### config.mk
export PLATFORM = ihp-sg13g2
export DESIGN_NAME = cp0_regfile
export DESIGN_NICKNAME = d
export VERILOG_FILES = /design/src/rtl/cp0_regfile_pkg.sv /design/src/rtl/cp0_timer.sv /design/src/rtl/cp0_regfile.sv
export SDC_FILE = /design/constraint.sdc
export NUM_CORES = 1
export LEC_CHECK = 0
export ABC_AREA = 1
export BUFFER_PORTS_ARGS = -buffer_cell sg13g2_buf_2
export CORE_ASPECT_RATIO = 0.8
export CORE_MARGIN = 20
export CORE_UTILIZATION = 50
export CTS_CLUSTER_SIZE = 6
export DETAILED_ROUTE_END_ITERATION = 7
export HOLD_SLACK_MARGIN = 0.02
export PLACE_DENSITY_LB_ADDON = 0.05
export SLEW_MARGIN = 20
export SYNTH_ARGS = -nofsm -noshare
export SYNTH_HDL_FRONTEND = slang
export SYNTH_HIERARCHICAL = 1
export SYNTH_SLANG_ARGS = --single-unit
### constraint.sdc
create_clock -name clk -period 2.9 [get_ports clk]
set_clock_uncertainty 0.1 [all_clocks]
set_input_delay 0.435 -clock clk [delete_from_list [all_inputs] [get_ports clk]]
set_output_delay 0.435 -clock clk [all_outputs]
set_load 0.005 [all_outputs]
### src/rtl/cp0_regfile_pkg.sv
// Shared CP0 definitions: register numbers, bit-field positions and ExcCode values.
package cp0_regfile_pkg;

    localparam logic [4:0] RegBadVAddr = 5'd8;
    localparam logic [4:0] RegCount    = 5'd9;
    localparam logic [4:0] RegCompare  = 5'd11;
    localparam logic [4:0] RegStatus   = 5'd12;
    localparam logic [4:0] RegCause    = 5'd13;
    localparam logic [4:0] RegEpc      = 5'd14;

    localparam int unsigned StatusIeBit  = 0;
    localparam int unsigned StatusExlBit = 1;
    localparam int unsigned StatusImLo   = 8;
    localparam int unsigned StatusImHi   = 15;
    localparam int unsigned StatusBevBit = 22;

    localparam int unsigned CauseExcLo = 2;
    localparam int unsigned CauseExcHi = 6;
    localparam int unsigned CauseIpLo  = 8;
    localparam int unsigned CauseIpHi  = 15;
    localparam int unsigned CauseTiBit = 30;
    localparam int unsigned CauseBdBit = 31;

    typedef enum logic [4:0] {
        ExcInt  = 5'h00,
        ExcMod  = 5'h01,
        ExcTlbl = 5'h02,
        ExcTlbs = 5'h03,
        ExcAdel = 5'h04,
        ExcAdes = 5'h05,
        ExcSys  = 5'h08,
        ExcBp   = 5'h09,
        ExcRi   = 5'h0a,
        ExcOv   = 5'h0c
    } exc_code_e;

    function automatic logic is_addr_exc(input logic [4:0] code);
        return (code == ExcAdel) || (code == ExcAdes);
    endfunction

endpackage

### src/rtl/cp0_timer.sv
// CP0 Count/Compare timer: Count advances every second cycle, TI is sticky until Compare is written.
module cp0_timer (
    input  logic        clk_i,
    input  logic        rst_i,
    input  logic        count_we_i,
    input  logic        compare_we_i,
    input  logic [31:0] wdata_i,
    output logic [31:0] count_o,
    output logic [31:0] compare_o,
    output logic        ti_o,
    output logic        ti_next_o
);

    logic        tick_q, tick_d;
    logic [31:0] count_q, count_d;
    logic [31:0] compare_q, compare_d;
    logic        ti_q, ti_d;

    always_comb begin
        tick_d    = ~tick_q;
        count_d   = count_q;
        compare_d = compare_q;
        ti_d      = ti_q;
        if (count_we_i) begin
            count_d = wdata_i;
        end else if (tick_q) begin
            count_d = count_q + 32'd1;
        end
        if (compare_we_i) begin
            compare_d = wdata_i;
        end
        // A Compare write clears TI even if the match fires in the same cycle.
        if (compare_we_i) begin
            ti_d = 1'b0;
        end else if (count_q == compare_q) begin
            ti_d = 1'b1;
        end
    end

    always_ff @(posedge clk_i) begin
        if (rst_i) begin
            tick_q    <= 1'b0;
            count_q   <= 32'd0;
            compare_q <= 32'd0;
            ti_q      <= 1'b0;
        end else begin
            tick_q    <= tick_d;
            count_q   <= count_d;
            compare_q <= compare_d;
            ti_q      <= ti_d;
        end
    end

    assign count_o   = count_q;
    assign compare_o = compare_q;
    assign ti_o      = ti_q;
    assign ti_next_o = ti_d;

endmodule

### src/rtl/cp0_regfile.sv
// CP0 register file: Status, Cause, EPC, BadVAddr plus the Count/Compare timer.
module cp0_regfile
    import cp0_regfile_pkg::*;
(
    input  logic        clk,
    input  logic        rst,
    input  logic        we,
    input  logic [4:0]  waddr,
    input  logic [31:0] wdata,
    input  logic [4:0]  raddr,
    output logic [31:0] rdata,
    input  logic [5:0]  ext_int,
    input  logic        except_valid,
    input  logic [4:0]  exc_code,
    input  logic [31:0] except_pc,
    input  logic        in_delayslot,
    input  logic [31:0] bad_vaddr,
    input  logic        eret,
    output logic [31:0] cp0_status,
    output logic [31:0] cp0_cause,
    output logic [31:0] cp0_epc,
    output logic        timer_int
);

    logic [7:0]  im_q, im_d;
    logic        exl_q, exl_d;
    logic        ie_q, ie_d;
    logic        bd_q, bd_d;
    logic [5:0]  ip_hw_q, ip_hw_d;
    logic [1:0]  ip_sw_q, ip_sw_d;
    logic [4:0]  exc_code_q, exc_code_d;
    logic [31:0] epc_q, epc_d;
    logic [31:0] badvaddr_q, badvaddr_d;

    logic [31:0] count, compare;
    logic        ti, ti_next;
    logic        wr_status, wr_cause, wr_epc;

    cp0_timer u_timer (
        .clk_i        (clk),
        .rst_i        (rst),
        .count_we_i   (we && (waddr == RegCount)),
        .compare_we_i (we && (waddr == RegCompare)),
        .wdata_i      (wdata),
        .count_o      (count),
        .compare_o    (compare),
        .ti_o         (ti),
        .ti_next_o    (ti_next)
    );

    // An exception owns Status/Cause/EPC this cycle and ERET owns Status; MTC0 to those drops.
    assign wr_status = we && (waddr == RegStatus) && !except_valid && !eret;
    assign wr_cause  = we && (waddr == RegCause) && !except_valid;
    assign wr_epc    = we && (waddr == RegEpc) && !except_valid;

    always_comb begin
        im_d       = im_q;
        exl_d      = exl_q;
        ie_d       = ie_q;
        bd_d       = bd_q;
        ip_sw_d    = ip_sw_q;
        exc_code_d = exc_code_q;
        epc_d      = epc_q;
        badvaddr_d = badvaddr_q;
        ip_hw_d    = {ext_int[5] | ti_next, ext_int[4:0]};

        if (wr_status) begin
            im_d  = wdata[StatusImHi:StatusImLo];
            exl_d = wdata[StatusExlBit];
            ie_d  = wdata[StatusIeBit];
        end
        if (wr_cause) begin
            ip_sw_d = wdata[CauseIpLo+1:CauseIpLo];
        end
        if (wr_epc) begin
            epc_d = wdata;
        end

        if (except_valid) begin
            exc_code_d = exc_code;
            if (!exl_q) begin
                epc_d = in_delayslot ? except_pc - 32'd4 : except_pc;
                bd_d  = in_delayslot;
                exl_d = 1'b1;
            end
            if (is_addr_exc(exc_code)) begin
                badvaddr_d = bad_vaddr;
            end
        end else if (eret) begin
            exl_d = 1'b0;
        end
    end

    always_ff @(posedge clk) begin
        if (rst) begin
            im_q       <= 8'd0;
            exl_q      <= 1'b0;
            ie_q       <= 1'b0;
            bd_q       <= 1'b0;
            ip_hw_q    <= 6'd0;
            ip_sw_q    <= 2'd0;
            exc_code_q <= 5'd0;
            epc_q      <= 32'd0;
            badvaddr_q <= 32'd0;
        end else begin
            im_q       <= im_d;
            exl_q      <= exl_d;
            ie_q       <= ie_d;
            bd_q       <= bd_d;
            ip_hw_q    <= ip_hw_d;
            ip_sw_q    <= ip_sw_d;
            exc_code_q <= exc_code_d;
            epc_q      <= epc_d;
            badvaddr_q <= badvaddr_d;
        end
    end

    assign cp0_status = {9'd0, 1'b1, 6'd0, im_q, 6'd0, exl_q, ie_q};
    assign cp0_cause  = {bd_q, ti, 14'd0, ip_hw_q, ip_sw_q, 1'b0, exc_code_q, 2'b00};
    assign cp0_epc    = epc_q;
    assign timer_int  = ti;

    always_comb begin
        rdata = 32'd0;
        case (raddr)
            RegBadVAddr: rdata = badvaddr_q;
            RegCount:    rdata = count;
            RegCompare:  rdata = compare;
            RegStatus:   rdata = cp0_status;
            RegCause:    rdata = cp0_cause;
            RegEpc:      rdata = epc_q;
            default:     rdata = 32'd0;
        endcase
    end

endmodule
==> results.txt, run 1 <==
Final ANT Viol Nets - 0
CTS Buffer Depth - 3
max-fanout violation count - 1
setup TNS - 0 ps
register bit count reported by yosys - 154
# rows - 42
CTS tree - done
Max Slew Vio Count - 0
Critical Path Stages - 18
Die Wd - 243 um
post-layout util - 65.8%
cell family with most CP delay - simple AND/OR/NAND/NOR gates
Final period util - 89.8%
IO Pins - 252
cell area power density - 273 nW/um^2
Hold/Removal Path Class - input pin to flip-flop
CP dominant cell by count - nor3_2
DR pass1 iterations - 5
FMAX - 0.384 GHz
CTS Root Cell - buf_8
relative max-transition margin - 73.5%
CP Launch Point - u_timer/count_o[0]
Reg area - 7540 um^2
Syn Inst Count - 1188
vias in the first global route - 9361
Die Area - 49000 um^2
DRC - 0
post-CTS setup buffer count - 0
outcome - finished, violations left
Final min period - 2600 ps
placed instance area - 19600 um^2
peak supply drop - 22700 uV
Synth top area share - 46.0%
register area share after synthesis - 46.0%
Initial Util - 51.2%
largest net degree at the start of global routing - 17
unrepaired setup endpoints after global routing - false
final net count - 1754
via count - 9537
routability cong. - 0.561
max cap viols - 0
CP bufs+invs - 2
Max stage delay on crit path - 240 ps
Worst EP arrival - 2750 ps
hold buffer count at cts - 0
Iter 0 DRT Violations - 572
Req. time, crit path - 3040 ps
diodes inserted - 0
Detail Placement HPWL - 39300 um
Clock Sinks - 154
Worst R2R Start - u_timer/count_o[0]
top post-synthesis cells by area - dfrbpq_1, a21oi_1, o21ai_1
Critical Path End Type - flip-flop
initial antenna violation count - 0
Cell Chain, Critical Path - nand2_2 > nor3_2 > nand4_1 > buf_2 > nor3_2 > nand4_1 > buf_2 > nor3_2 > nand4_1 > nor3_2 > nand4_1 > nor3_2 > nand4_1 > nor3_2 > nand2_2 > nand2_1 > nand3_1 > a21oi_1
Worst setup SP type - flip-flop
Skew-Pair Late Insertion Delay - 370 ps
hold_sp - ext_int[3]
H-tree levels - 5
Leakage Power - 0.783 uW
Synth area leader - dfrbpq_1
Multi-input gate area - 7040 um^2
Avg Inst Size Synth - 13.8 um^2
total power draw - 5770 uW
drt total wl - 47600 um
Final Cell Area - 21100 um^2
# setup viols final - 0
via/cell ratio - 5.83
GRT Util Overall - 12.5%
IO Port Bufs - 212
final hold violation count - 0
CP Max Fanout - 5
worst hold stages - 2
YS warnings - 4
Area growth syn-to-layout - 28.7%
Num CTS Buffers - 49
# resized after CTS - 0
Crit-path slowest cell - dfrbpq_1
CORE AREA - 32100 um^2
GRT Residual Overflow - 0
CTS clk-pin slew, worst paths - 30 ps
Post-Syn Area - 16400 um^2
share of layout cells above drive strength 1 - 18.1%
cell depth of the worst flop-to-flop path - 18
first-pass GRT wire length - 69200 um
drt wl/cell - 29.1 um
die extent in y - 202 um
number of fill cells - 1753
worst slew pin tran - 665 ps
failing checks - max-fanout violations
# Taps - 0
critical path class - flip-flop to flip-flop
Netlist cell types - 32
## report_power, final
| group | total [uW] | switching [uW] | internal (uW) |
|---|---|---|---|
| Clock | 2390 | 752 | 1640 |
| Sequential | 3000 | 43.6 | 2960 |
| Combinational | 373 | 232 | 141 |
| Total | 5770 | 1030 | 4740 |
## cells by family after synthesis
family / synth area share (%)
AO/OA/AOI/OAI: 21.4
XOR/XNOR: 2.57
buffers and inverters: 11.0
flip-flops: 46.0
other: 0.133
AND/OR/NAND/NOR: 18.9
## area by class of cell
| cell class | instances | area share, % |
|---|---|---|
| clock inverter | 6 | 0.155 |
| multi-input combinational | 754 | 33.3 |
| inverter | 165 | 4.30 |
| sequential | 154 | 35.7 |
| timing repair buffer | 314 | 12.8 |
| tie | 193 | 6.63 |
| clock buffer | 49 | 7.12 |
## synth_stat cells, drive strengths merged
master    n
tielo     1
and2      3
nand2b   18
nand3    58
tiehi     2
xor2     17
a21oi   154
o21ai   122
nor2     60
nor4     10
a221oi    8
nor2b    27
xnor2    12
inv     165
nand3b    2
a22oi    82
dfrbpq  154
nand4    22
nor3     36
buf     112
nand2   123
## worst register-to-register path: cells and delay by family, from the launching register on
kind | cells | stage delay [ps]
AO/OA/AOI/OAI | 1 | 70
buffers and inverters | 2 | 240
flip-flops | 1 | 240
AND/OR/NAND/NOR | 15 | 1830
## cell usage in the layout (no fill, tap or decap)
cell	count
buf_1	93
dfrbpq_1	154
nor2_1	56
nand2_1	117
and2_1	3
inv_4	1
nor3_2	9
a21oi_1	153
tiehi	155
xor2_1	17
a221oi_1	8
nand2_2	6
buf_2	220
nor2b_2	1
nand2b_1	17
buf_8	34
nand4_1	22
o21ai_1	122
a21oi_2	1
nor2b_1	26
nand3_1	58
nand2b_2	1
buf_16	16
xnor2_1	12
a22oi_1	82
nor3_1	27
tielo	38
inv_2	3
nor2_2	4
nor4_1	10
inv_1	167
nand3b_1	2
## final timing paths
path	end	slack, ps
setup / recovery	u_timer/count_o[31]	300
hold / removal	ip_hw_q[3]	120
setup reg to reg	u_timer/count_o[31]	300
hold reg to reg	badvaddr_q[2]	190
## per-stage QoR
| step | hold WS, ps | setup WS (ps) | cells |
|---|---|---|---|
| after global routing | 86.4 | 45.5 | 1635 |
| final | 117 | 296 | 1635 |
| after floorplan | 166 | 489 | 1378 |
| after global placement | 179 | 370 | 1576 |
| after CTS | 90.8 | 170 | 1631 |
| after detailed placement | 182 | 215 | 1576 |
## flip-flops by register name (all words and copies together), names as in the netlist
signal             flops
cp0_epc               32
bd_q                   1
u_timer/tick_q         1
u_timer/count_o       32
exc_code_q             5
u_timer/compare_o     32
im_q                   8
u_timer/ti_o           1
badvaddr_q            32
ie_q                   1
ip_hw_q                6
ip_sw_q                2
exl_q                  1
## routing by layer
metal	wire length, um	vias up	part of all wire (%)	GRT usage (%)
Metal4	1790	2	3.8	0.0525
Metal1	-	4797	-	-
Metal5	21	-	0.044	0
Metal3	21600	288	45	20.3
Metal2	24100	4450	51	30.6
Note: power is estimated with default switching activity, not from simulation.
==> run 2, diff against run 1 <==
--- a/config.mk
+++ b/config.mk
@@ -7,7 +7,6 @@
 export LEC_CHECK = 0
 export ABC_AREA = 1
 export BUFFER_PORTS_ARGS = -buffer_cell sg13g2_buf_2
-export CORE_ASPECT_RATIO = 0.8
 export CORE_MARGIN = 20
 export CORE_UTILIZATION = 50
 export CTS_CLUSTER_SIZE = 6
==> run 2 against run 1 <==
  * The run still ends with max-fanout violations unresolved
  * Setup slack improved by 17 ps
  * Die area is 0.18% lower
  * Non-clock buffer count rose by 2
  * Clock power is essentially flat
  * Worst hold slack worse by 5.4 ps
  * Core utilization decreased by 0.17 points
  * Critical path depth is 2 lower
  * Total power increased by 0.20%
  * Combinational power barely moved
==> results.txt, run 2 (synthesis gave the netlist of run 1 again) <==
peak supply drop - 6070 uV
Area growth syn-to-layout - 28.6%
Critical Path End Type - flip-flop
Clock Sinks - 154
worst hold stages - 2
CTS tree - done
max cap viols - 0
commonest non-fill, non-tap cell in the layout - buf_2
# Taps - 0
Final period util - 89.2%
Num CTS Buffers - 49
Detail Placement HPWL - 40000 um
routability cong. - 0.591
placed instance area - 19600 um^2
via/cell ratio - 5.91
post-CTS setup buffer count - 0
Final Cell Area - 21100 um^2
setup TNS - 0 ps
CTS Buffer Depth - 3
Final ANT Viol Nets - 0
Max stage delay on crit path - 240 ps
Die Wd - 221 um
Max Slew Vio Count - 0
Critical Path Stages - 16
unrepaired setup endpoints after global routing - false
failing checks - max-fanout violations
GRT Util Overall - 12.9%
drt wl/cell - 29.4 um
IO Pins - 252
cell depth of the worst flop-to-flop path - 16
largest net degree at the start of global routing - 17
die extent in y - 221 um
critical path class - flip-flop to flip-flop
FMAX - 0.387 GHz
Hold/Removal Path Class - input pin to flip-flop
CP Max Fanout - 5
vias in the first global route - 9457
commonest cells after routing, fill and taps aside - buf_2, inv_1, tiehi
H-tree levels - 5
DR pass1 iterations - 4
cell area power density - 274 nW/um^2
final hold slack - 111 ps
Die Area - 48900 um^2
Final min period - 2590 ps
Req. time, crit path - 3050 ps
# resized after CTS - 0
grt Metal2 use - 32.6%
most used routing layer - Metal2
IO Port Bufs - 212
share of layout cells above drive strength 1 - 17.7%
CP bufs+invs - 1
worst slew pin tran - 544 ps
first-pass GRT wire length - 70100 um
final hold violation count - 0
Worst setup SP type - flip-flop
diodes inserted - 0
max-fanout violation count - 1
Worst EP arrival - 2740 ps
Skew-Pair Late Insertion Delay - 370 ps
total power draw - 5780 uW
via count - 9671
Initial Util - 51.1%
cell family with most CP delay - simple AND/OR/NAND/NOR gates
DRC - 0
Cell Chain, Critical Path - nand2_2 > nor3_2 > nand4_1 > nor3_2 > nand4_1 > nor3_2 > nand4_1 > nor3_2 > nand4_1 > nor3_2 > nand4_1 > buf_1 > nand2b_1 > nand2_1 > nand3_1 > a21oi_1
Iter 0 DRT Violations - 651
CTS clk-pin slew, worst paths - 30 ps
# setup viols final - 0
Crit-path slowest cell - nand4_1
outcome - finished, violations left
CTS Root Cell - buf_8
post-layout util - 65.7%
Metal3 usage - 20.2%
Leakage Power - 0.789 uW
relative max-transition margin - 78.3%
drt total wl - 48100 um
hold buffer count at cts - 0
GRT Metal4 Usage - 0.281%
# rows - 47
GRT Residual Overflow - 0
final net count - 1756
CORE AREA - 32100 um^2
initial antenna violation count - 0
## run 2: cell count changes in the layout (fill, tap and decap cells not counted), sizes merged
| cell | change |
|---|---|
| buf | +2 |
## run 2: final timing paths
path | slack, ps | end | from
max | 310 | u_timer/count_o[28] | u_timer/count_o[0]
min | 110 | ip_hw_q[0] | ext_int[0]
max reg2reg | 310 | u_timer/count_o[28] | u_timer/count_o[0]
min reg2reg | 190 | badvaddr_q[2] | badvaddr_q[2]
## run 2: routing by layer
metal,routed length (um),vias up
Metal3,21300,344
Metal5,0,-
Metal2,24700,4510
Metal1,-,4817
Metal4,2160,0
## run 2: area by class of cell
class	instances	area, um^2
tie cells	193	1400
clock inverters	6	32.7
inverters	165	909
multi-input cells	754	7040
fillers	1754	11000
repair buffers	316	2680
flip-flops and latches	154	7540
clock buffers	49	1500
## run 2: power by group
group,internal [uW],switching [uW]
Sequential,2960,45.9
Clock,1640,760
Combinational,142,231
## run 2: metrics by stage
step / std cells / setup WS, ps
2_1_floorplan: 1378 / 489
3_3_place_gp: 1582 / 479
3_5_place_dp: 1582 / 397
4_1_cts: 1637 / 392
5_1_grt: 1637 / 48.6
6_report: 1637 / 313
